This run uses the ASAP7 PDK with modified .lib files. The gates' delay, capacitance and power values were changed, so the results differ from those of the original ASAP7. The other PDK files (.lef, .gds, wire RC) are unchanged.

--- src/rtl/vi_dcache_pkg.sv ---
// Shared types and constants for the Vi data-cache miss controller.
// DCACHE_WB_EN adds the writeback state for dirty victims.
package vi_dcache_pkg;

  localparam int ADDR_W      = 20;
  localparam int LINE_W      = 128;
  localparam int WAY_W       = 2;
  localparam int BEAT_W      = 32;
  localparam int OFFSET_W    = 4;
  localparam int BEATS       = LINE_W / BEAT_W;
  localparam int CNT_W       = $clog2(BEATS);
  localparam int LINE_ADDR_W = ADDR_W - OFFSET_W;

  typedef logic [CNT_W-1:0] beat_t;

  localparam beat_t LAST_BEAT = beat_t'(BEATS - 1);

  typedef enum logic [2:0] {
    S_IDLE  = 3'd0,
`ifdef DCACHE_WB_EN
    S_WB    = 3'd1,
`endif
    S_FILL  = 3'd2,
    S_WRITE = 3'd3,
    S_DONE  = 3'd4
  } state_t;

endpackage

--- src/rtl/dcache_miss_ctrl_if.sv ---
// Beat-level req/ack memory port between the miss controller and the memory side.
interface dcache_miss_ctrl_if;
  import vi_dcache_pkg::*;

  logic              mem_req_o;
  logic              mem_we_o;
  logic [ADDR_W-1:0] mem_addr_o;
  logic [BEAT_W-1:0] mem_wdata_o;
  logic              mem_ack_i;
  logic [BEAT_W-1:0] mem_rdata_i;

  modport master (
    output mem_req_o, mem_we_o, mem_addr_o, mem_wdata_o,
    input  mem_ack_i, mem_rdata_i
  );

  modport slave (
    input  mem_req_o, mem_we_o, mem_addr_o, mem_wdata_o,
    output mem_ack_i, mem_rdata_i
  );

endinterface

--- src/rtl/dcache_miss_ctrl_line_buffer.sv ---
// Line register: holds the victim line for writeback, then assembles the refill beat by beat.
module dcache_line_buffer
  import vi_dcache_pkg::*;
(
  input  logic              clk_i,
  input  logic              rsn_i,
  input  logic              load_i,
  input  logic [LINE_W-1:0] load_data_i,
  input  logic              wr_en_i,
  input  beat_t             wr_beat_i,
  input  logic [BEAT_W-1:0] wr_data_i,
  output logic [LINE_W-1:0] line_o
);

  logic [LINE_W-1:0] line_q;

  // A whole-line load wins over a beat write; the two never coincide in practice.
  always_ff @(posedge clk_i or negedge rsn_i) begin
    if (!rsn_i) begin
      line_q <= '0;
    end else if (load_i) begin
      line_q <= load_data_i;
    end else if (wr_en_i) begin
      line_q[BEAT_W*wr_beat_i +: BEAT_W] <= wr_data_i;
    end
  end

  assign line_o = line_q;

endmodule

--- src/rtl/dcache_miss_ctrl.sv ---
// Data-cache miss controller: stalls the core, optionally writes back the victim, refills the line.
// Define DCACHE_WB_EN for writeback caches; otherwise every miss goes straight to the fill.
module dcache_miss_ctrl
  import vi_dcache_pkg::*;
(
  input  logic                   clk_i,
  input  logic                   rsn_i,
  input  logic                   c_miss_i,
  input  logic [ADDR_W-1:0]      c_addr_i,
  input  logic [WAY_W-1:0]       c_lru_way_i,
  input  logic                   kill_i,
  input  logic                   victim_dirty_i,
  input  logic [LINE_ADDR_W-1:0] victim_addr_i,
  input  logic [LINE_W-1:0]      victim_data_i,
  dcache_miss_ctrl_if.master     mem,
  output logic                   fill_we_o,
  output logic [WAY_W-1:0]       fill_way_o,
  output logic [LINE_ADDR_W-1:0] fill_addr_o,
  output logic [LINE_W-1:0]      fill_data_o,
  output logic                   refill_done_o,
  output logic                   stall_core_o
);

  state_t                 state_q, state_d;
  beat_t                  beat_q, beat_d;
  logic                   req_q, req_d;
  logic                   we_q, we_d;
  logic [ADDR_W-1:0]      addr_q, addr_d;
  logic [BEAT_W-1:0]      wdata_q, wdata_d;
  logic                   fill_we_q, fill_we_d;
  logic                   done_q, done_d;
  logic [WAY_W-1:0]       way_q;
  logic [LINE_ADDR_W-1:0] line_addr_q;
  logic                   cap_en, buf_load, buf_wr, stall;
  logic [LINE_W-1:0]      line;
`ifdef DCACHE_WB_EN
  logic [LINE_ADDR_W-1:0] vaddr_q;
`endif

  dcache_line_buffer u_line_buffer (
    .clk_i       (clk_i),
    .rsn_i       (rsn_i),
    .load_i      (buf_load),
    .load_data_i (victim_data_i),
    .wr_en_i     (buf_wr),
    .wr_beat_i   (beat_q),
    .wr_data_i   (mem.mem_rdata_i),
    .line_o      (line)
  );

  // Each beat: raise req with stable addr/data, drop it on ack, re-raise next cycle for the next beat.
  always_comb begin
    state_d   = state_q;
    beat_d    = beat_q;
    req_d     = req_q;
    we_d      = we_q;
    addr_d    = addr_q;
    wdata_d   = wdata_q;
    fill_we_d = 1'b0;
    done_d    = 1'b0;
    cap_en    = 1'b0;
    buf_load  = 1'b0;
    buf_wr    = 1'b0;
    stall     = 1'b0;
    unique case (state_q)
      S_IDLE: begin
        if (c_miss_i && !kill_i) begin
          stall   = 1'b1;
          cap_en  = 1'b1;
          beat_d  = '0;
          req_d   = 1'b1;
          state_d = S_FILL;
          we_d    = 1'b0;
          addr_d  = {c_addr_i[ADDR_W-1:OFFSET_W], {OFFSET_W{1'b0}}};
`ifdef DCACHE_WB_EN
          if (victim_dirty_i) begin
            state_d  = S_WB;
            buf_load = 1'b1;
            we_d     = 1'b1;
            addr_d   = {victim_addr_i, {OFFSET_W{1'b0}}};
            wdata_d  = victim_data_i[BEAT_W-1:0];
          end
`endif
        end
      end
`ifdef DCACHE_WB_EN
      S_WB: begin
        stall = 1'b1;
        if (req_q) begin
          if (mem.mem_ack_i) begin
            req_d  = 1'b0;
            beat_d = beat_q + beat_t'(1);
            if (beat_q == LAST_BEAT) begin
              state_d = S_FILL;
              we_d    = 1'b0;
            end
          end
        end else begin
          req_d   = 1'b1;
          addr_d  = {vaddr_q, beat_q, 2'b00};
          wdata_d = line[BEAT_W*beat_q +: BEAT_W];
        end
      end
`endif
      S_FILL: begin
        stall = 1'b1;
        if (req_q) begin
          if (mem.mem_ack_i) begin
            req_d  = 1'b0;
            buf_wr = 1'b1;
            beat_d = beat_q + beat_t'(1);
            if (beat_q == LAST_BEAT) begin
              state_d   = S_WRITE;
              fill_we_d = 1'b1;
            end
          end
        end else begin
          req_d  = 1'b1;
          we_d   = 1'b0;
          addr_d = {line_addr_q, beat_q, 2'b00};
        end
      end
      S_WRITE: begin
        stall   = 1'b1;
        done_d  = 1'b1;
        state_d = S_DONE;
      end
      S_DONE: begin
        state_d = S_IDLE;
      end
      default: begin
        state_d = S_IDLE;
      end
    endcase
  end

  always_ff @(posedge clk_i or negedge rsn_i) begin
    if (!rsn_i) begin
      state_q     <= S_IDLE;
      beat_q      <= '0;
      req_q       <= 1'b0;
      we_q        <= 1'b0;
      addr_q      <= '0;
      wdata_q     <= '0;
      fill_we_q   <= 1'b0;
      done_q      <= 1'b0;
      way_q       <= '0;
      line_addr_q <= '0;
`ifdef DCACHE_WB_EN
      vaddr_q     <= '0;
`endif
    end else begin
      state_q   <= state_d;
      beat_q    <= beat_d;
      req_q     <= req_d;
      we_q      <= we_d;
      addr_q    <= addr_d;
      wdata_q   <= wdata_d;
      fill_we_q <= fill_we_d;
      done_q    <= done_d;
      if (cap_en) begin
        way_q       <= c_lru_way_i;
        line_addr_q <= c_addr_i[ADDR_W-1:OFFSET_W];
`ifdef DCACHE_WB_EN
        vaddr_q     <= victim_addr_i;
`endif
      end
    end
  end

  assign mem.mem_req_o   = req_q;
  assign mem.mem_addr_o  = addr_q;
  assign mem.mem_wdata_o = wdata_q;
  assign fill_we_o       = fill_we_q;
  assign fill_way_o      = way_q;
  assign fill_addr_o     = line_addr_q;
  assign fill_data_o     = line;
  assign refill_done_o   = done_q;
  assign stall_core_o    = stall;

  logic unused_offset;
  assign unused_offset = ^c_addr_i[OFFSET_W-1:0];

`ifdef DCACHE_WB_EN
  assign mem.mem_we_o = we_q;
`else
  // Write-through build: no write beats ever leave this block.
  assign mem.mem_we_o = 1'b0;
  logic unused_wb;
  assign unused_wb = ^{we_q, victim_dirty_i, victim_addr_i};
`endif

endmodule

--- src/flat_wrapper.sv ---
// flat-port wrapper written by rule: the top's interface ports become plain ports
module dcache_miss_ctrl_flat import vi_dcache_pkg::*;
  (clk_i, rsn_i, c_miss_i, c_addr_i, c_lru_way_i, kill_i, victim_dirty_i, victim_addr_i, victim_data_i, fill_we_o, fill_way_o, fill_addr_o, fill_data_o, refill_done_o, stall_core_o, mem_mem_req_o, mem_mem_we_o, mem_mem_addr_o, mem_mem_wdata_o, mem_mem_ack_i, mem_mem_rdata_i);
  dcache_miss_ctrl_if mem_i ();
  input  logic clk_i;
  input  logic rsn_i;
  input  logic c_miss_i;
  input  logic [ADDR_W-1:0] c_addr_i;
  input  logic [WAY_W-1:0] c_lru_way_i;
  input  logic kill_i;
  input  logic victim_dirty_i;
  input  logic [LINE_ADDR_W-1:0] victim_addr_i;
  input  logic [LINE_W-1:0] victim_data_i;
  output logic fill_we_o;
  output logic [WAY_W-1:0] fill_way_o;
  output logic [LINE_ADDR_W-1:0] fill_addr_o;
  output logic [LINE_W-1:0] fill_data_o;
  output logic refill_done_o;
  output logic stall_core_o;
  output wire logic [$bits(mem_i.mem_req_o)-1:0] mem_mem_req_o;
  output wire logic [$bits(mem_i.mem_we_o)-1:0] mem_mem_we_o;
  output wire logic [$bits(mem_i.mem_addr_o)-1:0] mem_mem_addr_o;
  output wire logic [$bits(mem_i.mem_wdata_o)-1:0] mem_mem_wdata_o;
  input wire logic [$bits(mem_i.mem_ack_i)-1:0] mem_mem_ack_i;
  input wire logic [$bits(mem_i.mem_rdata_i)-1:0] mem_mem_rdata_i;
  assign mem_mem_req_o = mem_i.mem_req_o;
  assign mem_mem_we_o = mem_i.mem_we_o;
  assign mem_mem_addr_o = mem_i.mem_addr_o;
  assign mem_mem_wdata_o = mem_i.mem_wdata_o;
  assign mem_i.mem_ack_i = mem_mem_ack_i;
  assign mem_i.mem_rdata_i = mem_mem_rdata_i;
  dcache_miss_ctrl u_core (.clk_i(clk_i), .rsn_i(rsn_i), .c_miss_i(c_miss_i), .c_addr_i(c_addr_i), .c_lru_way_i(c_lru_way_i), .kill_i(kill_i), .victim_dirty_i(victim_dirty_i), .victim_addr_i(victim_addr_i), .victim_data_i(victim_data_i), .mem(mem_i), .fill_we_o(fill_we_o), .fill_way_o(fill_way_o), .fill_addr_o(fill_addr_o), .fill_data_o(fill_data_o), .refill_done_o(refill_done_o), .stall_core_o(stall_core_o));
endmodule
--- config.mk ---
export PLATFORM = asap7
export DESIGN_NAME = dcache_miss_ctrl_flat
export DESIGN_NICKNAME = d
export VERILOG_FILES = /design/src/rtl/vi_dcache_pkg.sv /design/src/rtl/dcache_miss_ctrl_if.sv /design/src/rtl/dcache_miss_ctrl_line_buffer.sv /design/src/rtl/dcache_miss_ctrl.sv /design/src/flat_wrapper.sv
export SDC_FILE = /design/constraint.sdc
export NUM_CORES = 1
export LEC_CHECK = 0
export BC_NLDM_LIB_FILES = /design/modified/asap7sc7p5t_AO_RVT_FF_nldm_211120.lib /design/modified/asap7sc7p5t_INVBUF_RVT_FF_nldm_220122.lib /design/modified/asap7sc7p5t_OA_RVT_FF_nldm_211120.lib /design/modified/asap7sc7p5t_SIMPLE_RVT_FF_nldm_211120.lib /design/modified/asap7sc7p5t_SEQ_RVT_FF_nldm_220123.lib
export BUFFER_PORTS_ARGS = -buffer_cell BUFx3_ASAP7_75t_R
export CORE_MARGIN = 1
export CORE_UTILIZATION = 45
export CORNER = BC
export DETAILED_ROUTE_END_ITERATION = 8
export PLACE_DENSITY_LB_ADDON = 0.1
export SLEW_MARGIN = 10
export SYNTH_ARGS = -nofsm -noshare
export SYNTH_HDL_FRONTEND = slang
export SYNTH_HIERARCHICAL = 1
export SYNTH_MINIMUM_KEEP_SIZE = 0
export SYNTH_SLANG_ARGS = --single-unit
--- constraint.sdc ---
# times in ps, capacitances in fF
create_clock -name clk_i -period 320 [get_ports clk_i]
set_input_delay 32 -clock clk_i [delete_from_list [all_inputs] [get_ports clk_i]]
set_output_delay 32 -clock clk_i [all_outputs]
set_load 2 [all_outputs]
--- asap7_excerpts/config.mk ---
# From asap7/config.mk (excerpt)
# A value set with ?= is a default, which the design's own settings replace.
export DONT_USE_CELLS          = *x1p*_ASAP7* *xp*_ASAP7*
export DONT_USE_CELLS          += SDF* ICG*
export IO_PLACER_H             ?= M4
export IO_PLACER_V             ?= M5
export PLACE_DENSITY ?= 0.60
export MIN_ROUTING_LAYER       ?= M2
export MIN_CLK_ROUTING_LAYER   ?= M4
export MAX_ROUTING_LAYER       ?= M7
--- asap7_excerpts/tech.lef ---
# From asap7/lef/asap7_tech_1x_201209.lef (excerpt)
LAYER M1
  TYPE ROUTING ;
  DIRECTION VERTICAL ;
  PITCH 0.036 ;
  WIDTH 0.018 ;
END M1
LAYER M2
  TYPE ROUTING ;
  DIRECTION HORIZONTAL ;
  WIDTH 0.018 ;
  PITCH 0.045 0.036 ;
END M2
LAYER M3
  TYPE ROUTING ;
  DIRECTION VERTICAL ;
  PITCH 0.036 ;
  WIDTH 0.018 ;
END M3
LAYER M4
  TYPE ROUTING ;
  DIRECTION HORIZONTAL ;
  PITCH 0.048 ;
  WIDTH 0.024 ;
END M4
LAYER M5
  TYPE ROUTING ;
  DIRECTION VERTICAL ;
  PITCH 0.048 ;
  WIDTH 0.024 ;
END M5
LAYER M6
  TYPE ROUTING ;
  DIRECTION HORIZONTAL ;
  PITCH 0.064 ;
  WIDTH 0.032 ;
END M6
LAYER M7
  TYPE ROUTING ;
  DIRECTION VERTICAL ;
  PITCH 0.064 ;
  WIDTH 0.032 ;
  TYPE ROUTING ;
  DIRECTION VERTICAL ;
END M7
# From asap7/lef/asap7sc7p5t_28_R_1x_220121a.lef (excerpt)
SITE asap7sc7p5t
  CLASS CORE ;
  SIZE 0.054 BY 0.270 ;
END asap7sc7p5t
--- asap7_excerpts/setRC.tcl ---
# From asap7/setRC.tcl (excerpt)
# Resistance in kohm and capacitance in fF, per um of wire. Final timing uses extracted values instead.
set_layer_rc -layer M2 -resistance 4.62311E-02 -capacitance 1.84542E-01
set_layer_rc -layer M3 -resistance 3.63251E-02 -capacitance 1.53955E-01
set_layer_rc -layer M4 -resistance 2.03083E-02 -capacitance 1.89434E-01
set_layer_rc -layer M5 -resistance 1.93005E-02 -capacitance 1.71593E-01
set_layer_rc -layer M6 -resistance 1.18619E-02 -capacitance 1.76146E-01
set_layer_rc -layer M7 -resistance 1.25311E-02 -capacitance 1.47030E-01
set_wire_rc -signal -resistance 3.23151E-02 -capacitance 1.73323E-01
set_wire_rc -clock -resistance 5.13971E-02 -capacitance 1.44549E-01
--- asap7_excerpts/modified/cells.lib ---
/* Modified .lib (not the original ASAP7 values) */
/* An excerpt, not the whole library; the values are the modified ones that the flow read. Cells:
   for some kinds of gate, the type with the most total area after synthesis of the first run. Some
   cells of the worst setup path after layout of the first run are included. Some of that path's
   arcs have their delay table, with only the index points near the path's slews and loads. Where
   several tables fit an arc's edges, the slowest sets its delay; tables that set no delay on this
   path are left out. The other tables are samples, cut to their first index points. Units and
   nominal conditions, the same in each file, are given once. Other cells, attributes and tables are
   omitted. */
/* /design/modified/asap7sc7p5t_AO_RVT_FF_nldm_211120.lib (modified) */
library (asap7sc7p5t_AO_RVT_FF_nldm_211120) {
  delay_model : table_lookup;
  capacitive_load_unit (1,ff);
  leakage_power_unit : "1pW";
  time_unit : "1ps";
  voltage_unit : "1V";
  nom_voltage : 0.77;
  lu_table_template (delay_template_7x7_x1) {
    variable_1 : input_net_transition;
    variable_2 : total_output_net_capacitance;
  }
  power_lut_template (power_template_7x7_x1) {
    variable_1 : input_transition_time;
    variable_2 : total_output_net_capacitance;
  }
  cell (AO21x1_ASAP7_75t_R) {
    area : 0.08748;
    pin (Y) {
      direction : output;
      function : "(A1 * A2) + (B)";
      max_capacitance : 46.08;
      timing () {
        related_pin : "B";
        timing_sense : positive_unate;
        timing_type : combinational;
        when : "(!A1 * A2)";
        cell_rise (delay_template_7x7_x1) {
          index_1 ("20, 40");
          index_2 ("0.72, 1.44");
          values ( \
            "20.7904, 23.9942", \
            "25.0244, 28.2422" \
          );
        }
      }
    }
    pin (A1) {
      direction : input;
      capacitance : 0.601408;
      rise_capacitance : 0.601408;
      fall_capacitance : 0.593249;
    }
    pin (A2) {
      direction : input;
      capacitance : 0.615148;
      rise_capacitance : 0.615148;
      fall_capacitance : 0.614981;
    }
    pin (B) {
      direction : input;
      capacitance : 0.615429;
      rise_capacitance : 0.608013;
      fall_capacitance : 0.615429;
    }
  }
  cell (AOI221x1_ASAP7_75t_R) {
    area : 0.20412;
    leakage_power () {
      value : 38.5572;
    }
    pin (Y) {
      direction : output;
      function : "(!A1 * !B1 * !C) + (!A1 * !B2 * !C) + (!A2 * !B1 * !C) + (!A2 * !B2 * !C)";
      max_capacitance : 46.08;
      internal_power () {
        related_pin : "C";
        when : "(!A1 * !A2 * !B1 * !B2)";
        rise_power (power_template_7x7_x1) {
          index_1 ("5, 10");
          index_2 ("0.72, 1.44");
          values ( \
            "0.163178, 0.165166", \
            "0.159191, 0.161247" \
          );
        }
      }
    }
    pin (A1) {
      direction : input;
      capacitance : 0.946393;
      rise_capacitance : 0.929844;
      fall_capacitance : 0.946393;
    }
    pin (A2) {
      direction : input;
      capacitance : 0.901818;
      rise_capacitance : 0.892137;
      fall_capacitance : 0.901818;
    }
    pin (B1) {
      direction : input;
      capacitance : 0.948716;
      rise_capacitance : 0.933595;
      fall_capacitance : 0.948716;
    }
    pin (B2) {
      direction : input;
      capacitance : 0.909082;
      rise_capacitance : 0.90011;
      fall_capacitance : 0.909082;
    }
    pin (C) {
      direction : input;
      capacitance : 0.924741;
      rise_capacitance : 0.924741;
      fall_capacitance : 0.923601;
    }
  }
}
/* /design/modified/asap7sc7p5t_INVBUF_RVT_FF_nldm_220122.lib (modified) */
library (asap7sc7p5t_INVBUF_RVT_FF_nldm_211120) {
  lu_table_template (delay_template_7x7_x1) {
    variable_1 : input_net_transition;
    variable_2 : total_output_net_capacitance;
  }
  power_lut_template (power_template_7x7_x1) {
    variable_1 : input_transition_time;
    variable_2 : total_output_net_capacitance;
  }
  cell (BUFx2_ASAP7_75t_R) {
    area : 0.0729;
    leakage_power () {
      value : 64.3642;
    }
    pin (Y) {
      direction : output;
      function : "A";
      max_capacitance : 92.16;
    }
    pin (A) {
      direction : input;
      capacitance : 0.698221;
      rise_capacitance : 0.698221;
      fall_capacitance : 0.697814;
    }
  }
  cell (BUFx3_ASAP7_75t_R) {
    area : 0.08748;
    pin (Y) {
      direction : output;
      function : "A";
      max_capacitance : 92.16;
      timing () {
        related_pin : "A";
        timing_sense : positive_unate;
        timing_type : combinational;
        cell_rise (delay_template_7x7_x1) {
          index_1 ("10, 20, 40");
          index_2 ("1.44, 2.88, 5.76, 11.52, 23.04");
          values ( \
            "11.815, 13.2998, 15.898, 20.6744, 29.9299", \
            "14.243, 15.7455, 18.355, 23.0926, 32.3513", \
            "17.4573, 19.0157, 21.6545, 26.4752, 35.6928" \
          );
        }
      }
    }
    pin (A) {
      direction : input;
      capacitance : 0.839151;
      rise_capacitance : 0.838973;
      fall_capacitance : 0.839151;
    }
  }
  cell (INVx1_ASAP7_75t_R) {
    area : 0.04374;
    leakage_power () {
      value : 32.9424;
    }
    pin (Y) {
      direction : output;
      function : "!A";
      max_capacitance : 46.08;
      timing () {
        related_pin : "A";
        timing_sense : negative_unate;
        timing_type : combinational;
        cell_rise (delay_template_7x7_x1) {
          index_1 ("5, 10");
          index_2 ("0.72, 1.44");
          values ( \
            "7.00136, 9.66353", \
            "8.99378, 11.9305" \
          );
        }
      }
      internal_power () {
        related_pin : "A";
        rise_power (power_template_7x7_x1) {
          index_1 ("5, 10");
          index_2 ("0.72, 1.44, 2.88");
          values ( \
            "0.0905461, 0.0932541, 0.0954761", \
            "0.0871804, 0.0888102, 0.0904597" \
          );
        }
      }
    }
    pin (A) {
      direction : input;
      capacitance : 0.594833;
      rise_capacitance : 0.5948;
      fall_capacitance : 0.594833;
    }
  }
}
/* /design/modified/asap7sc7p5t_OA_RVT_FF_nldm_211120.lib (modified) */
library (asap7sc7p5t_OA_RVT_FF_nldm_211120) {
  lu_table_template (delay_template_7x7_x1) {
    variable_1 : input_net_transition;
    variable_2 : total_output_net_capacitance;
  }
  cell (OA211x2_ASAP7_75t_R) {
    area : 0.11664;
    leakage_power () {
      value : 61.5272;
    }
    pin (Y) {
      direction : output;
      function : "(A1 * B * C) + (A2 * B * C)";
      max_capacitance : 92.16;
      timing () {
        related_pin : "A1";
        timing_sense : positive_unate;
        timing_type : combinational;
        cell_rise (delay_template_7x7_x1) {
          index_1 ("5, 10, 20");
          index_2 ("1.44, 2.88, 5.76");
          values ( \
            "21.2949, 24.4679, 29.7084", \
            "22.8566, 25.9243, 31.19", \
            "25.8633, 29.0055, 34.2514" \
          );
        }
      }
    }
    pin (A1) {
      direction : input;
      capacitance : 0.487049;
      rise_capacitance : 0.482975;
      fall_capacitance : 0.487049;
    }
    pin (A2) {
      direction : input;
      capacitance : 0.513377;
      rise_capacitance : 0.51306;
      fall_capacitance : 0.513377;
    }
    pin (B) {
      direction : input;
      capacitance : 0.393315;
      rise_capacitance : 0.393315;
      fall_capacitance : 0.387262;
    }
    pin (C) {
      direction : input;
      capacitance : 0.402535;
      rise_capacitance : 0.402535;
      fall_capacitance : 0.395228;
    }
  }
}
/* /design/modified/asap7sc7p5t_SIMPLE_RVT_FF_nldm_211120.lib (modified) */
library (asap7sc7p5t_SIMPLE_RVT_FF_nldm_250407) {
  lu_table_template (delay_template_7x7) {
    variable_1 : input_net_transition;
    variable_2 : total_output_net_capacitance;
  }
  cell (AND2x2_ASAP7_75t_R) {
    area : 0.08748;
    cell_leakage_power : 77.6811;
    leakage_power () {
      value : 77.6811;
    }
    pin (Y) {
      direction : output;
      function : "(A * B)";
      max_capacitance : 92.16;
    }
    pin (A) {
      direction : input;
      capacitance : 0.537251;
      rise_capacitance : 0.537251;
      fall_capacitance : 0.526524;
    }
    pin (B) {
      direction : input;
      capacitance : 0.54816;
      rise_capacitance : 0.547332;
      fall_capacitance : 0.54816;
    }
  }
  cell (AND5x2_ASAP7_75t_R) {
    area : 0.2916;
    pin (Y) {
      direction : output;
      function : "(A * B * C * D * E)";
      max_capacitance : 368.64;
      timing () {
        related_pin : "D";
        timing_sense : positive_unate;
        timing_type : combinational;
        cell_rise (delay_template_7x7) {
          index_1 ("20, 40, 80");
          index_2 ("5.76, 11.52");
          values ( \
            "65.8965, 81.5037", \
            "70.0472, 85.754", \
            "75.399, 91.3692" \
          );
        }
      }
    }
    pin (A) {
      direction : input;
      capacitance : 1.0323;
      rise_capacitance : 1.02912;
      fall_capacitance : 1.0323;
    }
    pin (B) {
      direction : input;
      capacitance : 0.98667;
      rise_capacitance : 0.98667;
      fall_capacitance : 0.95721;
    }
    pin (C) {
      direction : input;
      capacitance : 1.01687;
      rise_capacitance : 1.01687;
      fall_capacitance : 0.987154;
    }
    pin (D) {
      direction : input;
      capacitance : 0.985236;
      rise_capacitance : 0.985236;
      fall_capacitance : 0.952138;
    }
    pin (E) {
      direction : input;
      capacitance : 0.974101;
      rise_capacitance : 0.974101;
      fall_capacitance : 0.940967;
    }
  }
  cell (NAND2x1_ASAP7_75t_R) {
    area : 0.08748;
    cell_leakage_power : 64.9903;
    leakage_power () {
      value : 64.9903;
    }
    pin (Y) {
      direction : output;
      function : "(!A) + (!B)";
      max_capacitance : 46.08;
      timing () {
        related_pin : "A";
        timing_sense : negative_unate;
        timing_type : combinational;
        cell_rise (delay_template_7x7) {
          index_1 ("5, 10, 20");
          index_2 ("0.72, 1.44, 2.88");
          values ( \
            "8.45288, 10.6353, 14.8777", \
            "10.2394, 12.4349, 16.7062", \
            "13.4008, 16.0131, 20.4528" \
          );
        }
      }
    }
    pin (A) {
      direction : input;
      capacitance : 0.863184;
      rise_capacitance : 0.863184;
      fall_capacitance : 0.836248;
    }
    pin (B) {
      direction : input;
      capacitance : 0.86444;
      rise_capacitance : 0.863152;
      fall_capacitance : 0.86444;
    }
  }
  cell (NOR2x2_ASAP7_75t_R) {
    area : 0.1458;
    cell_leakage_power : 88.9959;
    leakage_power () {
      value : 88.9959;
    }
    pin (Y) {
      direction : output;
      function : "(!A * !B)";
      max_capacitance : 92.16;
      timing () {
        related_pin : "A";
        timing_sense : negative_unate;
        timing_type : combinational;
        cell_rise (delay_template_7x7) {
          index_1 ("5, 10");
          index_2 ("1.44, 2.88");
          values ( \
            "8.87861, 11.3853", \
            "10.4409, 13.0348" \
          );
        }
      }
    }
    pin (A) {
      direction : input;
      capacitance : 2.06614;
      rise_capacitance : 1.998;
      fall_capacitance : 2.06614;
    }
    pin (B) {
      direction : input;
      capacitance : 2.18205;
      rise_capacitance : 2.18205;
      fall_capacitance : 2.17791;
    }
  }
  cell (OR5x1_ASAP7_75t_R) {
    area : 0.11664;
    cell_leakage_power : 55.0566;
    leakage_power () {
      value : 55.0566;
    }
    pin (Y) {
      direction : output;
      function : "(A) + (B) + (C) + (D) + (E)";
      max_capacitance : 46.08;
      timing () {
        related_pin : "A";
        timing_sense : positive_unate;
        timing_type : combinational;
        cell_rise (delay_template_7x7) {
          index_1 ("5, 10");
          index_2 ("0.72, 1.44, 2.88");
          values ( \
            "13.7892, 16.2529, 20.7237", \
            "15.5365, 17.9999, 22.4814" \
          );
        }
      }
    }
    pin (A) {
      direction : input;
      capacitance : 0.544646;
      rise_capacitance : 0.544646;
      fall_capacitance : 0.542819;
    }
    pin (B) {
      direction : input;
      capacitance : 0.501579;
      rise_capacitance : 0.490641;
      fall_capacitance : 0.501579;
    }
    pin (C) {
      direction : input;
      capacitance : 0.499655;
      rise_capacitance : 0.488186;
      fall_capacitance : 0.499655;
    }
    pin (D) {
      direction : input;
      capacitance : 0.500045;
      rise_capacitance : 0.487685;
      fall_capacitance : 0.500045;
    }
    pin (E) {
      direction : input;
      capacitance : 0.539183;
      rise_capacitance : 0.526036;
      fall_capacitance : 0.539183;
    }
  }
  cell (TIEHIx1_ASAP7_75t_R) {
    area : 0.04374;
    cell_leakage_power : 0.639986;
    leakage_power () {
      value : 0.639986;
    }
    pin (H) {
      direction : output;
      function : "1";
    }
  }
}
/* /design/modified/asap7sc7p5t_SEQ_RVT_FF_nldm_220123.lib (modified) */
library (asap7sc7p5t_SEQ_RVT_FF_nldm_220123) {
  lu_table_template (delay_template_7x7) {
    variable_1 : input_net_transition;
    variable_2 : total_output_net_capacitance;
  }
  power_lut_template (passive_power_template_7x1) {
    variable_1 : input_transition_time;
  }
  cell (DFFASRHQNx1_ASAP7_75t_R) {
    area : 0.37908;
    leakage_power () {
      value : 118.216;
    }
    pin (QN) {
      direction : output;
      function : "IQN";
      max_capacitance : 46.08;
      timing () {
        related_pin : "CLK";
        timing_sense : non_unate;
        timing_type : rising_edge;
        cell_rise (delay_template_7x7) {
          index_1 ("10, 20");
          index_2 ("1.44, 2.88");
          values ( \
            "56.7013, 64.5751", \
            "60.3574, 68.2305" \
          );
        }
      }
    }
    pin (CLK) {
      direction : input;
      capacitance : 0.392459;
      rise_capacitance : 0.392459;
      fall_capacitance : 0.392307;
      internal_power () {
        when : "(!D * !RESETN * !SETN * !QN)";
        rise_power (passive_power_template_7x1) {
          index_1 ("5, 10, 20");
          values ( \
            "0.317775, 0.313177, 0.308723" \
          );
        }
      }
    }
    pin (D) {
      direction : input;
      capacitance : 0.486275;
      rise_capacitance : 0.486275;
      fall_capacitance : 0.483999;
    }
    pin (RESETN) {
      direction : input;
      capacitance : 0.626269;
      rise_capacitance : 0.626269;
      fall_capacitance : 0.624236;
    }
    pin (SETN) {
      direction : input;
      capacitance : 0.908279;
      rise_capacitance : 0.906446;
      fall_capacitance : 0.908279;
    }
    ff (IQN,IQNN) {
      clear : "!SETN";
      clocked_on : "CLK";
      next_state : "!D";
      preset : "!RESETN";
    }
  }
}
# results with the modified .lib
[The excerpt's cells in the synthesized netlist of the first run]
Cells by type
  DFFASRHQNx1: count 172, area of all instances 65.202 um^2
  AOI221x1: count 64, area of all instances 13.064 um^2
  INVx1: count 237, area of all instances 10.366 um^2
  OA211x2: count 64, area of all instances 7.465 um^2
  BUFx2: count 90, area of all instances 6.561 um^2
  NAND2x1: count 66, area of all instances 5.774 um^2
  NOR2x2: count 30, area of all instances 4.374 um^2
  AND2x2: count 49, area of all instances 4.287 um^2
  OR5x1: count 32, area of all instances 3.732 um^2
  BUFx3: count 22, area of all instances 1.925 um^2
  AO21x1: count 10, area of all instances 0.875 um^2
  AND5x2: count 1, area of all instances 0.292 um^2
  TIEHIx1: count 2, area of all instances 0.087 um^2
  other types (23): count 198, area of all instances 25.748 um^2
  all cells: count 1037, area of all instances 149.751 um^2

[Worst setup path after layout of the first run, arc by arc]
Loads are pin plus wire capacitance. Wire resistance can move a delay away from a plain table lookup.
Start of the path
  path type: flip-flop to output port
  launch clock arrival: 59.5 ps
Arc by arc
  DFFASRHQNx1: arc CLK -> QN, edges rise -> rise, input wire delay 0.0 ps, input slew 11.1 ps, fanout 2, load 1.92 fF, arc delay 59.6 ps, arrival at the output 119.1 ps
  BUFx3: arc A -> Y, edges rise -> rise, input wire delay 0.3 ps, input slew 29.3 ps, fanout 20, load 17.07 fF, arc delay 26.2 ps, arrival at the output 145.6 ps
  AND5x2: arc D -> Y, edges rise -> rise, input wire delay 2.7 ps, input slew 37.7 ps, fanout 3, load 2.80 fF, arc delay 61.4 ps, arrival at the output 209.8 ps
  BUFx3: arc A -> Y, edges rise -> rise, input wire delay 0.3 ps, input slew 28.3 ps, fanout 18, load 14.34 fF, arc delay 24.0 ps, arrival at the output 234.0 ps
  AO21x1: arc B -> Y, edges rise -> rise, input wire delay 1.3 ps, input slew 32.0 ps, fanout 1, load 0.90 fF, arc delay 24.1 ps, arrival at the output 259.5 ps
  BUFx3: arc A -> Y, edges rise -> rise, input wire delay 0.1 ps, input slew 14.2 ps, fanout 1, load 2.87 fF, arc delay 14.1 ps, arrival at the output 273.6 ps
End of the path
  data arrival time: 274.2 ps
  required time: 288.0 ps
  setup slack: 13.8 ps

# results with the modified .lib
==> flow_metrics.env, run 1 <==
export IMPL_worstMarginPinSlew_ps=329.9
export IMPL_r2r_slack_ps=15
export IMPL_cp_depth=5
export IMPL_htreeDepth=4
export IMPL_clk_pin_slew_worst_paths_ps=12
export IMPL_pwr_share_comb_pct=45.4
export IMPL_die_h_um=20.24
export IMPL_synth_fa_ha_area_share_pct=0
export IMPL_max_freq_ghz=3.266
export IMPL_dp_cells=1621
export IMPL_final_antenna_net_count=0
export IMPL_fin_cells=1694
export IMPL_fin_crit_sh_pct=95.67
export IMPL_grt_start_max_net_pins=162
export IMPL_yosysTopAreaCell="DFFASRHQNx1"
export IMPL_synth_comb_area_leader="compound AO/OA/AOI/OAI gates"
export IMPL_cp_end_kind="primary output"
export IMPL_synth_compound_area_share_pct=24.11
export IMPL_finalNetCount=1751
export IMPL_start_util_pct=45.49
export IMPL_hold_path_startpoint="mem_mem_rdata_i[21]"
export IMPL_async_reset_ff_share_pct=100.0
export IMPL_ys_top_cells_by_area="DFFASRHQNx1, AOI221x1, INVx1"
export IMPL_violations="slew limit"
export IMPL_fin_worst_skew_ps=4.009
export IMPL_avgSynthCellArea_um2=0.1444
export IMPL_pwr_share_seq_pct=37.3
export IMPL_yosysSeqAreaShare_pct=43.54
export IMPL_grt_overflow=0
export IMPL_setup_violations=0
export IMPL_row_count=67
export IMPL_hpwl_um=2925
export IMPL_drv_cap=0
export IMPL_ys_warnings_count=34
export IMPL_clock_sinks=172
export IMPL_p_per_area_nw_per_um2=14820
export IMPL_clkLatencyLatePin_ps=60
export IMPL_crit_path_frequent_cell="BUFx3"
export IMPL_power_leakage_nw=68.65
export IMPL_wl_per_cell_um=2.416
export IMPL_syn_cell_area_um2=149.8
export IMPL_drt_iter0_markers=275
export IMPL_reg2regPathDepth=8
export IMPL_synthSimpleGateAreaFrac_pct=17.87
export IMPL_die_area_um2=409.7
export IMPL_rr_startpoint="u_core/state_q[2]"
export IMPL_drc=0
export IMPL_finalSetupTns_ps=0
export IMPL_fp_coreArea_um2=329.2
export IMPL_syn_inst=1037
export IMPL_cts_root_buf="BUFx4"
export IMPL_crit_required_ps=288
export IMPL_syn2layout_area_growth_pct=28.69
export IMPL_worstPathCellList="BUFx3 > AND5x2 > BUFx3 > AO21x1 > BUFx3"
export IMPL_rsz0062_at_grt="false"
export IMPL_wirelength_um=4092
export IMPL_yosys_area_top_type_share_pct=43.54
export IMPL_crit_slowest_cell="AND5x2"
export IMPL_cp_start_kind="register"
export IMPL_cts_path_max_buffers=2
export IMPL_cts_tree="built"
export IMPL_worstReg2RegEnd="u_core/u_line_buffer/line_o[92]"
export IMPL_die_w_um=20.24
export IMPL_crit_arrival_ps=274
export IMPL_cts_buffers_inserted=17
export IMPL_grt_usage_pct=11.87
export IMPL_via_count=11950
export IMPL_grt_pass1_wl_um=6098
export IMPL_pre_cts_ws_ps=27.31
export IMPL_status="finished, violations left"
export IMPL_antennaDiodeCount=0
export IMPL_p_int_mw=1.645
export IMPL_hold_viol=0
export IMPL_p_sw_share_pct=42.38
export IMPL_io_pins=407
export IMPL_min_period_ps=306.2
export IMPL_ys_flop_type="DFFASRHQNx1"
export IMPL_finalWorstSetupSlack_ps=13.84
export IMPL_crit_family="buffers and inverters"
export IMPL_drt_pass1_iterations=4
export IMPL_synth_xor_area_share_pct=0
export IMPL_cp_endpoint="stall_core_o"
export IMPL_peakVddDrop_v=0.007427
export IMPL_slew_violations=21
export IMPL_power_switching_mw=1.210
export IMPL_startpoint="u_core/state_q[1]"
export IMPL_critical_path_class="register to primary output"
export IMPL_ys_ff_latch=172
export IMPL_layout_drive_gt1_share_pct=44.04
export IMPL_hold_class="primary input to register"
export IMPL_cp_max_fo=20
export IMPL_path_buf_inv=3
export IMPL_synth_cell_type_count=36
export IMPL_viasPerCell=7.052
export IMPL_port_buffers=350
export IMPL_gp_congestion=0.5743
export IMPL_p_clk_share_pct=17.3
export IMPL_grt_pass1_vias=10960
export IMPL_crit_path_max_incr_delay_ps=61
export IMPL_relSlewSlack_pct=-3.098
## power by group through the flow
| stage | combinational, mW | clock, mW | sequential, mW |
|---|---|---|---|
| finish | 1.30 | 0.494 | 1.06 |
| global route | 1.37 | 0.521 | 1.07 |
| CTS | 1.29 | 0.500 | 1.06 |
| detailed placement | 1.28 | 0 | 1.08 |
| global placement | 1.27 | 0 | 1.08 |
| floorplan | 0.937 | 0 | 1.07 |
## kinds of logic (layout without fill, tap and decap cells)
group                  after synthesis  in the layout
buffers and inverters              369            687
AND/OR/NAND/NOR                    261            261
AO/OA/AOI/OAI                      232            232
flip-flops                         172            172
other                                3            208
## through the flow
step | util, % | hold WS [ps] | cell area, µm² | power [mW]
floorplan | - | 9.180 | 158.7 | 2.004
global placement | 56.04 | 26.95 | 184.5 | 2.350
detailed placement | 56.04 | 26.85 | 184.5 | 2.358
CTS | 58.49 | 0.6218 | 192.6 | 2.858
global route | 58.54 | 2.109 | 192.7 | 2.960
finish | 58.54 | 2.123 | 192.7 | 2.855
## cells in the mapped netlist (2+ instances only)
library cell and instances:
AND2x2 49, AND3x1 3, AND4x1 32, AND5x1 2, AO21x1 10, AO21x2 9, AO221x1 8, AO221x2 8
AOI221x1 64, BUFx12f 3, BUFx2 90, BUFx3 22, BUFx4f 2, BUFx6f 9, DFFASRHQNx1 172, INVx1 237
INVx2 5, NAND2x1 66, NAND2x2 2, NOR2x1 4, NOR2x2 30, OA211x2 64, OA21x2 35, OA221x2 32
OAI22x1 2, OR3x1 34, OR4x2 2, OR5x1 32, TIEHIx1 2
## cell usage in the layout, fill, tap and decap left out, types with 9 or more instances in the layout
| cell | count |
|---|---|
| BUFx3 | 371 |
| INVx1 | 237 |
| DFFASRHQNx1 | 172 |
| TIEHIx1 | 172 |
| NAND2x1 | 66 |
| OA211x2 | 64 |
| AOI221x1 | 64 |
| AND2x2 | 49 |
| BUFx2 | 40 |
| TIELOx1 | 36 |
| OA21x2 | 35 |
| OR3x1 | 34 |
| AND4x1 | 32 |
| OR5x1 | 32 |
| OA221x2 | 32 |
| NOR2x2 | 30 |
| BUFx10 | 16 |
| AO21x1 | 10 |
| AO21x2 | 9 |
## area by class of cell
| class | instances | area, µm² |
|---|---|---|
| clock buffer | 24 | 4.389 |
| clock inverter | 8 | 0.6561 |
| fill | 1845 | 136.5 |
| inverter | 243 | 10.75 |
| multi-input combinational | 493 | 63.03 |
| sequential | 172 | 65.20 |
| tap | 134 | 3.907 |
| tie | 208 | 9.098 |
| timing repair buffer | 412 | 35.69 |
## per-layer routing
layer	GRT usage [%]	wire, µm	up-vias
M4	4.869	508	252
M2	27.92	1487	6494
M6	0	0	0
M3	21.03	1802	904
M1	-	-	4296
M5	5.229	294	0
M7	0	0	-
## worst min-delay path, stage by stage
cell and delay, ps:
BUFx3 9, NOR2x1 14, AOI221x1 20
## worst min path at each step
stage	slack [ps]	to	cells after the start
finish	2	u_core/u_line_buffer/line_o[53]	3
floorplan	9	u_core/beat_q[0]	0
detailed placement	27	u_core/u_line_buffer/line_o[105]	1
global placement	27	u_core/u_line_buffer/line_o[105]	1
global route	2	u_core/u_line_buffer/line_o[53]	3
CTS	0.6	u_core/u_line_buffer/line_o[53]	3
## sequential cells by signal (all words and copies together) (netlist names)
signal	cells
u_core/u_line_buffer/line_o	128
u_core/mem.mem_addr_o	18
u_core/fill_addr_o	16
u_core/state_q	3
u_core/beat_q	2
u_core/fill_way_o	2
u_core/fill_we_o	1
u_core/mem.mem_req_o	1
u_core/refill_done_o	1
## what timing repair did
| item | in CTS | in global routing |
|---|---|---|
| endpoints found under the setup margin | 1 | 1 |
| hold endpoints to repair | 65 | 2 |
| setup buffers | 0 | 1 |
| pin swaps | 0 | 1 |
| gates resized for setup | 1 | 0 |
| hold buffers | 39 | 1 |
(Power assumes the default switching activity.)
==> run 2: changes to the inputs <==
Settings changed: SETUP_SLACK_MARGIN set to 40.0.
# results with the modified .lib
==> run 2 against run 1 <==
Net effect:
- the flow finishes with violations (hold timing)
- via count up 1.4%
- total power down 0.82%
- maximum frequency up 10%
- clock skew down 0.79 ps
- combinational power about the same
- register-to-register slack better by 26 ps
- cell count up 0.18%
- design area up 0.18%
- core utilization up 0.11 points
- wire length up 2.4%
- largest cell class unchanged
- largest power group unchanged
==> flow_metrics.env, run 2 (same netlist as run 1, synthesis figures left out) <==
export IMPL_status="finished, violations left"
export IMPL_violations="hold timing"
export IMPL_dp_cells=1621
export IMPL_max_freq_ghz=3.594
export IMPL_min_period_ps=278.3
export IMPL_crit_slowest_cell="DFFASRHQNx1"
export IMPL_fin_worst_skew_ps=3.218
export IMPL_final_antenna_net_count=0
export IMPL_slew_violations=0
export IMPL_setup_violations=0
export IMPL_drt_pass1_iterations=4
export IMPL_clkLatencyLatePin_ps=60
export IMPL_worstReg2RegEnd="u_core/u_line_buffer/line_o[112]"
export IMPL_syn2layout_area_growth_pct=28.93
export IMPL_hold_viol=3
export IMPL_cp_start_kind="register"
export IMPL_die_area_um2=409.7
export IMPL_peakVddDrop_v=0.008132
export IMPL_die_w_um=20.24
export IMPL_reg2regPathDepth=7
export IMPL_hold_class="primary input to async pin"
export IMPL_cp_max_fo=32
export IMPL_grt_overflow=0
export IMPL_gp_congestion=0.5709
export IMPL_viasPerCell=7.137
export IMPL_worstMarginPinSlew_ps=193.5
export IMPL_grt_pass1_vias=11260
export IMPL_rr_startpoint="u_core/state_q[0]"
export IMPL_rsz0062_at_grt="true"
export IMPL_crit_path_max_incr_delay_ps=65
export IMPL_crit_family="simple AND/OR/NAND/NOR gates"
export IMPL_cp_end_kind="register"
export IMPL_wirelength_um=4192
export IMPL_relSlewSlack_pct=39.53
export IMPL_layout_drive_gt1_share_pct=44.02
export IMPL_p_per_area_nw_per_um2=14670
export IMPL_utilization_pct=58.65
export IMPL_finalNetCount=1754
export IMPL_io_pins=407
export IMPL_die_h_um=20.24
export IMPL_r2r_slack_ps=42
export IMPL_largest_register_ffs=128
export IMPL_cts_buffers_inserted=17
export IMPL_layout_commonest_cell="BUFx3"
export IMPL_fin_cells=1697
export IMPL_layout_common_cells="BUFx3, INVx1, DFFASRHQNx1, TIEHIx1, NAND2x1"
export IMPL_finalSetupTns_ps=0
export IMPL_m2_length_um=1504
export IMPL_row_count=67
export IMPL_fill_cells=1823
export IMPL_wl_per_cell_um=2.470
export IMPL_crit_arrival_ps=319
export IMPL_path_buf_inv=2
export IMPL_fin_crit_sh_pct=86.96
export IMPL_worstPathCellList="NAND2x2 > OR4x2 > INVx4 > AND3x2 > BUFx12 > OR3x1 > OA211x2"
export IMPL_fp_coreArea_um2=329.2
export IMPL_grt_start_max_net_pins=162
export IMPL_drc=0
export IMPL_cts_path_max_buffers=2
export IMPL_m4_length_um=533
export IMPL_drt_iter0_markers=348
export IMPL_via_count=12110
export IMPL_grt_pass1_wl_um=6170
export IMPL_finalWorstSetupSlack_ps=41.73
export IMPL_hpwl_um=2969
export IMPL_htreeDepth=4
export IMPL_clock_sinks=172
export IMPL_start_util_pct=45.49
export IMPL_cts_tree="built"
export IMPL_hold_ws_ps=-3.787
export IMPL_drv_cap=0
export IMPL_wl_m3_um=1864
export IMPL_port_buffers=350
export IMPL_clk_pin_slew_worst_paths_ps=12
export IMPL_antennaDiodeCount=0
export IMPL_crit_required_ps=361
export IMPL_power_leakage_nw=69.12
export IMPL_cts_root_buf="BUFx4"
export IMPL_critical_path_class="register to register"
export IMPL_pre_cts_ws_ps=24.05
export IMPL_grt_usage_pct=12.08
run 2: tightest hold or removal path, stage by stage:
cell   delay (ps)
BUFx2           9
BUFx2          10
BUFx3          29
run 2: cell type report:
type	count	area, µm²	share of cell area, %
well taps	134	3.907	2.024
clock inverters	6	0.2916	0.1510
inverters	243	10.79	5.588
clock buffers	26	4.389	2.273
repair buffers	414	36.19	18.74
multi-input cells	494	63.20	32.74
tie cells	208	9.098	4.712
flip-flops and latches	172	65.20	33.77
run 2: power by group:
| group | internal, mW | total (mW) | switching [mW] |
|---|---|---|---|
| sequential | 0.977 | 1.07 | 0.0892 |
| clock | 0.187 | 0.461 | 0.275 |
| combinational | 0.476 | 1.30 | 0.828 |
| total | 1.64 | 2.83 | 1.19 |
run 2: worst max path at each step:
stage | to | depth (start not counted) | from | slack, ps
2_1_floorplan | u_core/u_line_buffer/line_o[100] | 9 | u_core/state_q[2] | 40
3_3_place_gp | u_core/u_line_buffer/line_o[40] | 8 | u_core/state_q[2] | 28
3_5_place_dp | u_core/u_line_buffer/line_o[36] | 8 | u_core/state_q[2] | 24
4_1_cts | u_core/mem.mem_addr_o[12] | 5 | u_core/state_q[1] | 40
5_1_grt | u_core/u_line_buffer/line_o[45] | 8 | u_core/state_q[0] | 37
6_report | u_core/u_line_buffer/line_o[112] | 7 | u_core/state_q[0] | 42
run 2: routing by layer:
layer	part of all wire, %	vias to the layer above	global-route usage (%)
M7	0	-	0
M5	6.9	0	5.418
M1	-	4305	-
M2	36	6598	27.64
M6	0	0	0
M4	13	243	5.135
M3	44	966	21.84
run 2: timing repair:
action | CTS | global route
pin swaps | 2 | 4
gates resized for setup | 6 | 6
setup buffers | 3 | 1
endpoints found under the hold margin | 111 | 0
cloned | 0 | 2
setup endpoints to repair | 96 | 96
hold buffers | 38 | 0
run 2: metrics by stage:
| stage | cell area, µm² | total power [mW] |
|---|---|---|
| after global routing | 193.1 | 2.941 |
| final | 193.1 | 2.832 |
| after floorplan | 158.8 | 2.005 |
| after detailed placement | 184.6 | 2.354 |
| after global placement | 184.6 | 2.349 |
| after CTS | 192.6 | 2.827 |
==> run 3: changes to the inputs <==
Settings changed: GPL_ROUTABILITY_DRIVEN set to 0, HOLD_SLACK_MARGIN set to 3.0.
# results with the modified .lib
==> run 3 against run 2 <==
Net effect:
- the flow now finishes without violations
- first-iteration DRC count decreased by 6.6%
- total power about the same
- cell count increased by 0.47%
- register-to-register slack about the same
- critical path depth unchanged
- die area unchanged
- worst hold slack improved by 10 ps
- non-clock buffer count increased by 8
- global-route usage increased by 0.097 points
- critical path type unchanged
- highest routed layer unchanged
==> flow_metrics.env, run 3 (same netlist as run 1, synthesis figures left out) <==
export IMPL_grt_usage_pct=12.18
export IMPL_rsz0062_at_grt="true"
export IMPL_drt_iter0_markers=325
export IMPL_hpwl_um=2969
export IMPL_crit_required_ps=360
export IMPL_cp_end_kind="register"
export IMPL_antennaDiodeCount=0
export IMPL_slew_violations=0
export IMPL_grt_overflow=0
export IMPL_crit_arrival_ps=319
export IMPL_grt_start_max_net_pins=162
export IMPL_m2_length_um=1512
export IMPL_die_area_um2=409.7
export IMPL_status="complete, no violations"
export IMPL_clk_pin_slew_worst_paths_ps=11
export IMPL_via_count=12130
export IMPL_setup_violations=0
export IMPL_drt_pass1_iterations=4
export IMPL_layout_drive_gt1_share_pct=44.30
export IMPL_cp_start_kind="register"
export IMPL_total_power_mw=2.832
export IMPL_clock_sinks=172
export IMPL_wl_per_cell_um=2.477
export IMPL_io_pins=407
export IMPL_fin_crit_sh_pct=87.11
export IMPL_relSlewSlack_pct=42.36
export IMPL_die_w_um=20.24
export IMPL_max_freq_ghz=3.587
export IMPL_m4_length_um=528
export IMPL_cts_buffers_inserted=17
export IMPL_hold_ws_ps=6.660
export IMPL_fp_coreArea_um2=329.2
export IMPL_largest_register_ffs=128
export IMPL_finalNetCount=1762
export IMPL_finalSetupTns_ps=0
export IMPL_dp_cells=1621
export IMPL_syn2layout_area_growth_pct=29.32
export IMPL_fin_cells=1705
export IMPL_worstMarginPinSlew_ps=184.5
export IMPL_viasPerCell=7.117
export IMPL_cts_tree="built"
export IMPL_cts_path_max_buffers=2
export IMPL_row_count=67
export IMPL_drc=0
export IMPL_start_util_pct=45.49
export IMPL_die_h_um=20.24
export IMPL_htreeDepth=4
export IMPL_wl_m3_um=1901
export IMPL_final_antenna_net_count=0
export IMPL_grt_pass1_wl_um=6204
export IMPL_peakVddDrop_v=0.008171
export IMPL_port_buffers=350
export IMPL_wirelength_um=4223
export IMPL_drv_cap=0
export IMPL_grt_pass1_vias=11310
export IMPL_cp_max_fo=32
export IMPL_p_per_area_nw_per_um2=14620
export IMPL_hold_class="primary input to register"
export IMPL_power_leakage_nw=69.38
export IMPL_top_layer="M5"
export IMPL_fin_worst_skew_ps=3.271
export IMPL_min_period_ps=278.7
export IMPL_hold_viol=0
export IMPL_critical_path_class="register to register"
export IMPL_layout_commonest_cell="BUFx3"
export IMPL_clkLatencyLatePin_ps=60
export IMPL_cts_root_buf="BUFx4"
export IMPL_layout_common_cells="BUFx3, INVx1, DFFASRHQNx1, TIEHIx1, NAND2x1"
-- run 3: metrics by stage --
| stage | cell area (µm²) | setup slack [ps] | utilization (%) |
|---|---|---|---|
| 2_1_floorplan | 158.8 | 40.34 | - |
| 3_3_place_gp | 184.6 | 28.40 | 56.07 |
| 5_1_grt | 193.7 | 36.84 | 58.82 |
| 3_5_place_dp | 184.6 | 24.05 | 56.07 |
| 4_1_cts | 193.1 | 40.20 | 58.65 |
| 6_report | 193.7 | 41.25 | 58.82 |
-- run 3: layout make-up --
cell class,instances,area (µm²)
tie cells,208,9.098
well taps,134,3.907
flip-flops and latches,172,65.20
multi-input cells,494,63.20
clock inverters,6,0.2916
repair buffers,422,36.77
fillers,1823,135.6
inverters,243,10.79
clock buffers,26,4.389
-- run 3: worst max-delay path: stages (launching register included) --
cell	delay, ps
DFFASRHQNx1	65
NAND2x2	10
OR4x2	44
INVx4	15
AND3x2	48
BUFx12	25
OR3x1	19
OA211x2	20
-- run 3: layer usage --
layer  vias up  GRT usage (%)
M4         249          5.116
M7           -              0
M1        4321              -
M2        6578          27.93
M3         986          22.13
M5           0          5.289
M6           0              0
-- run 3: worst paths after layout --
kind	from	cells after the start	slack (ps)	to
max	u_core/state_q[0]	7	41	u_core/u_line_buffer/line_o[108]
min	mem_mem_rdata_i[11]	4	7	u_core/u_line_buffer/line_o[43]
max reg2reg	u_core/state_q[0]	7	41	u_core/u_line_buffer/line_o[108]
min reg2reg	u_core/mem.mem_addr_o[3]	1	50	u_core/mem.mem_addr_o[3]
max in group asynchronous	rsn_i	6	233	u_core/u_line_buffer/line_o[86]
min in group asynchronous	rsn_i	5	11	u_core/u_line_buffer/line_o[49]
-- run 3: report_power, final --
part / internal (mW) / leakage (nW) / switching [mW]
Clock: 0.187 / 3.13 / 0.272
Sequential: 0.977 / 12.8 / 0.0891
Combinational: 0.477 / 53.4 / 0.830
-- run 3: what timing repair did --
item                                    in CTS  in global routing
endpoints found under the setup margin      96                 96
cloned                                       0                  2
setup buffers                                3                  1
hold buffers                                45                  1
hold endpoints to repair                   113                  1
resized for setup                            6                  6
pin swaps                                    2                  7
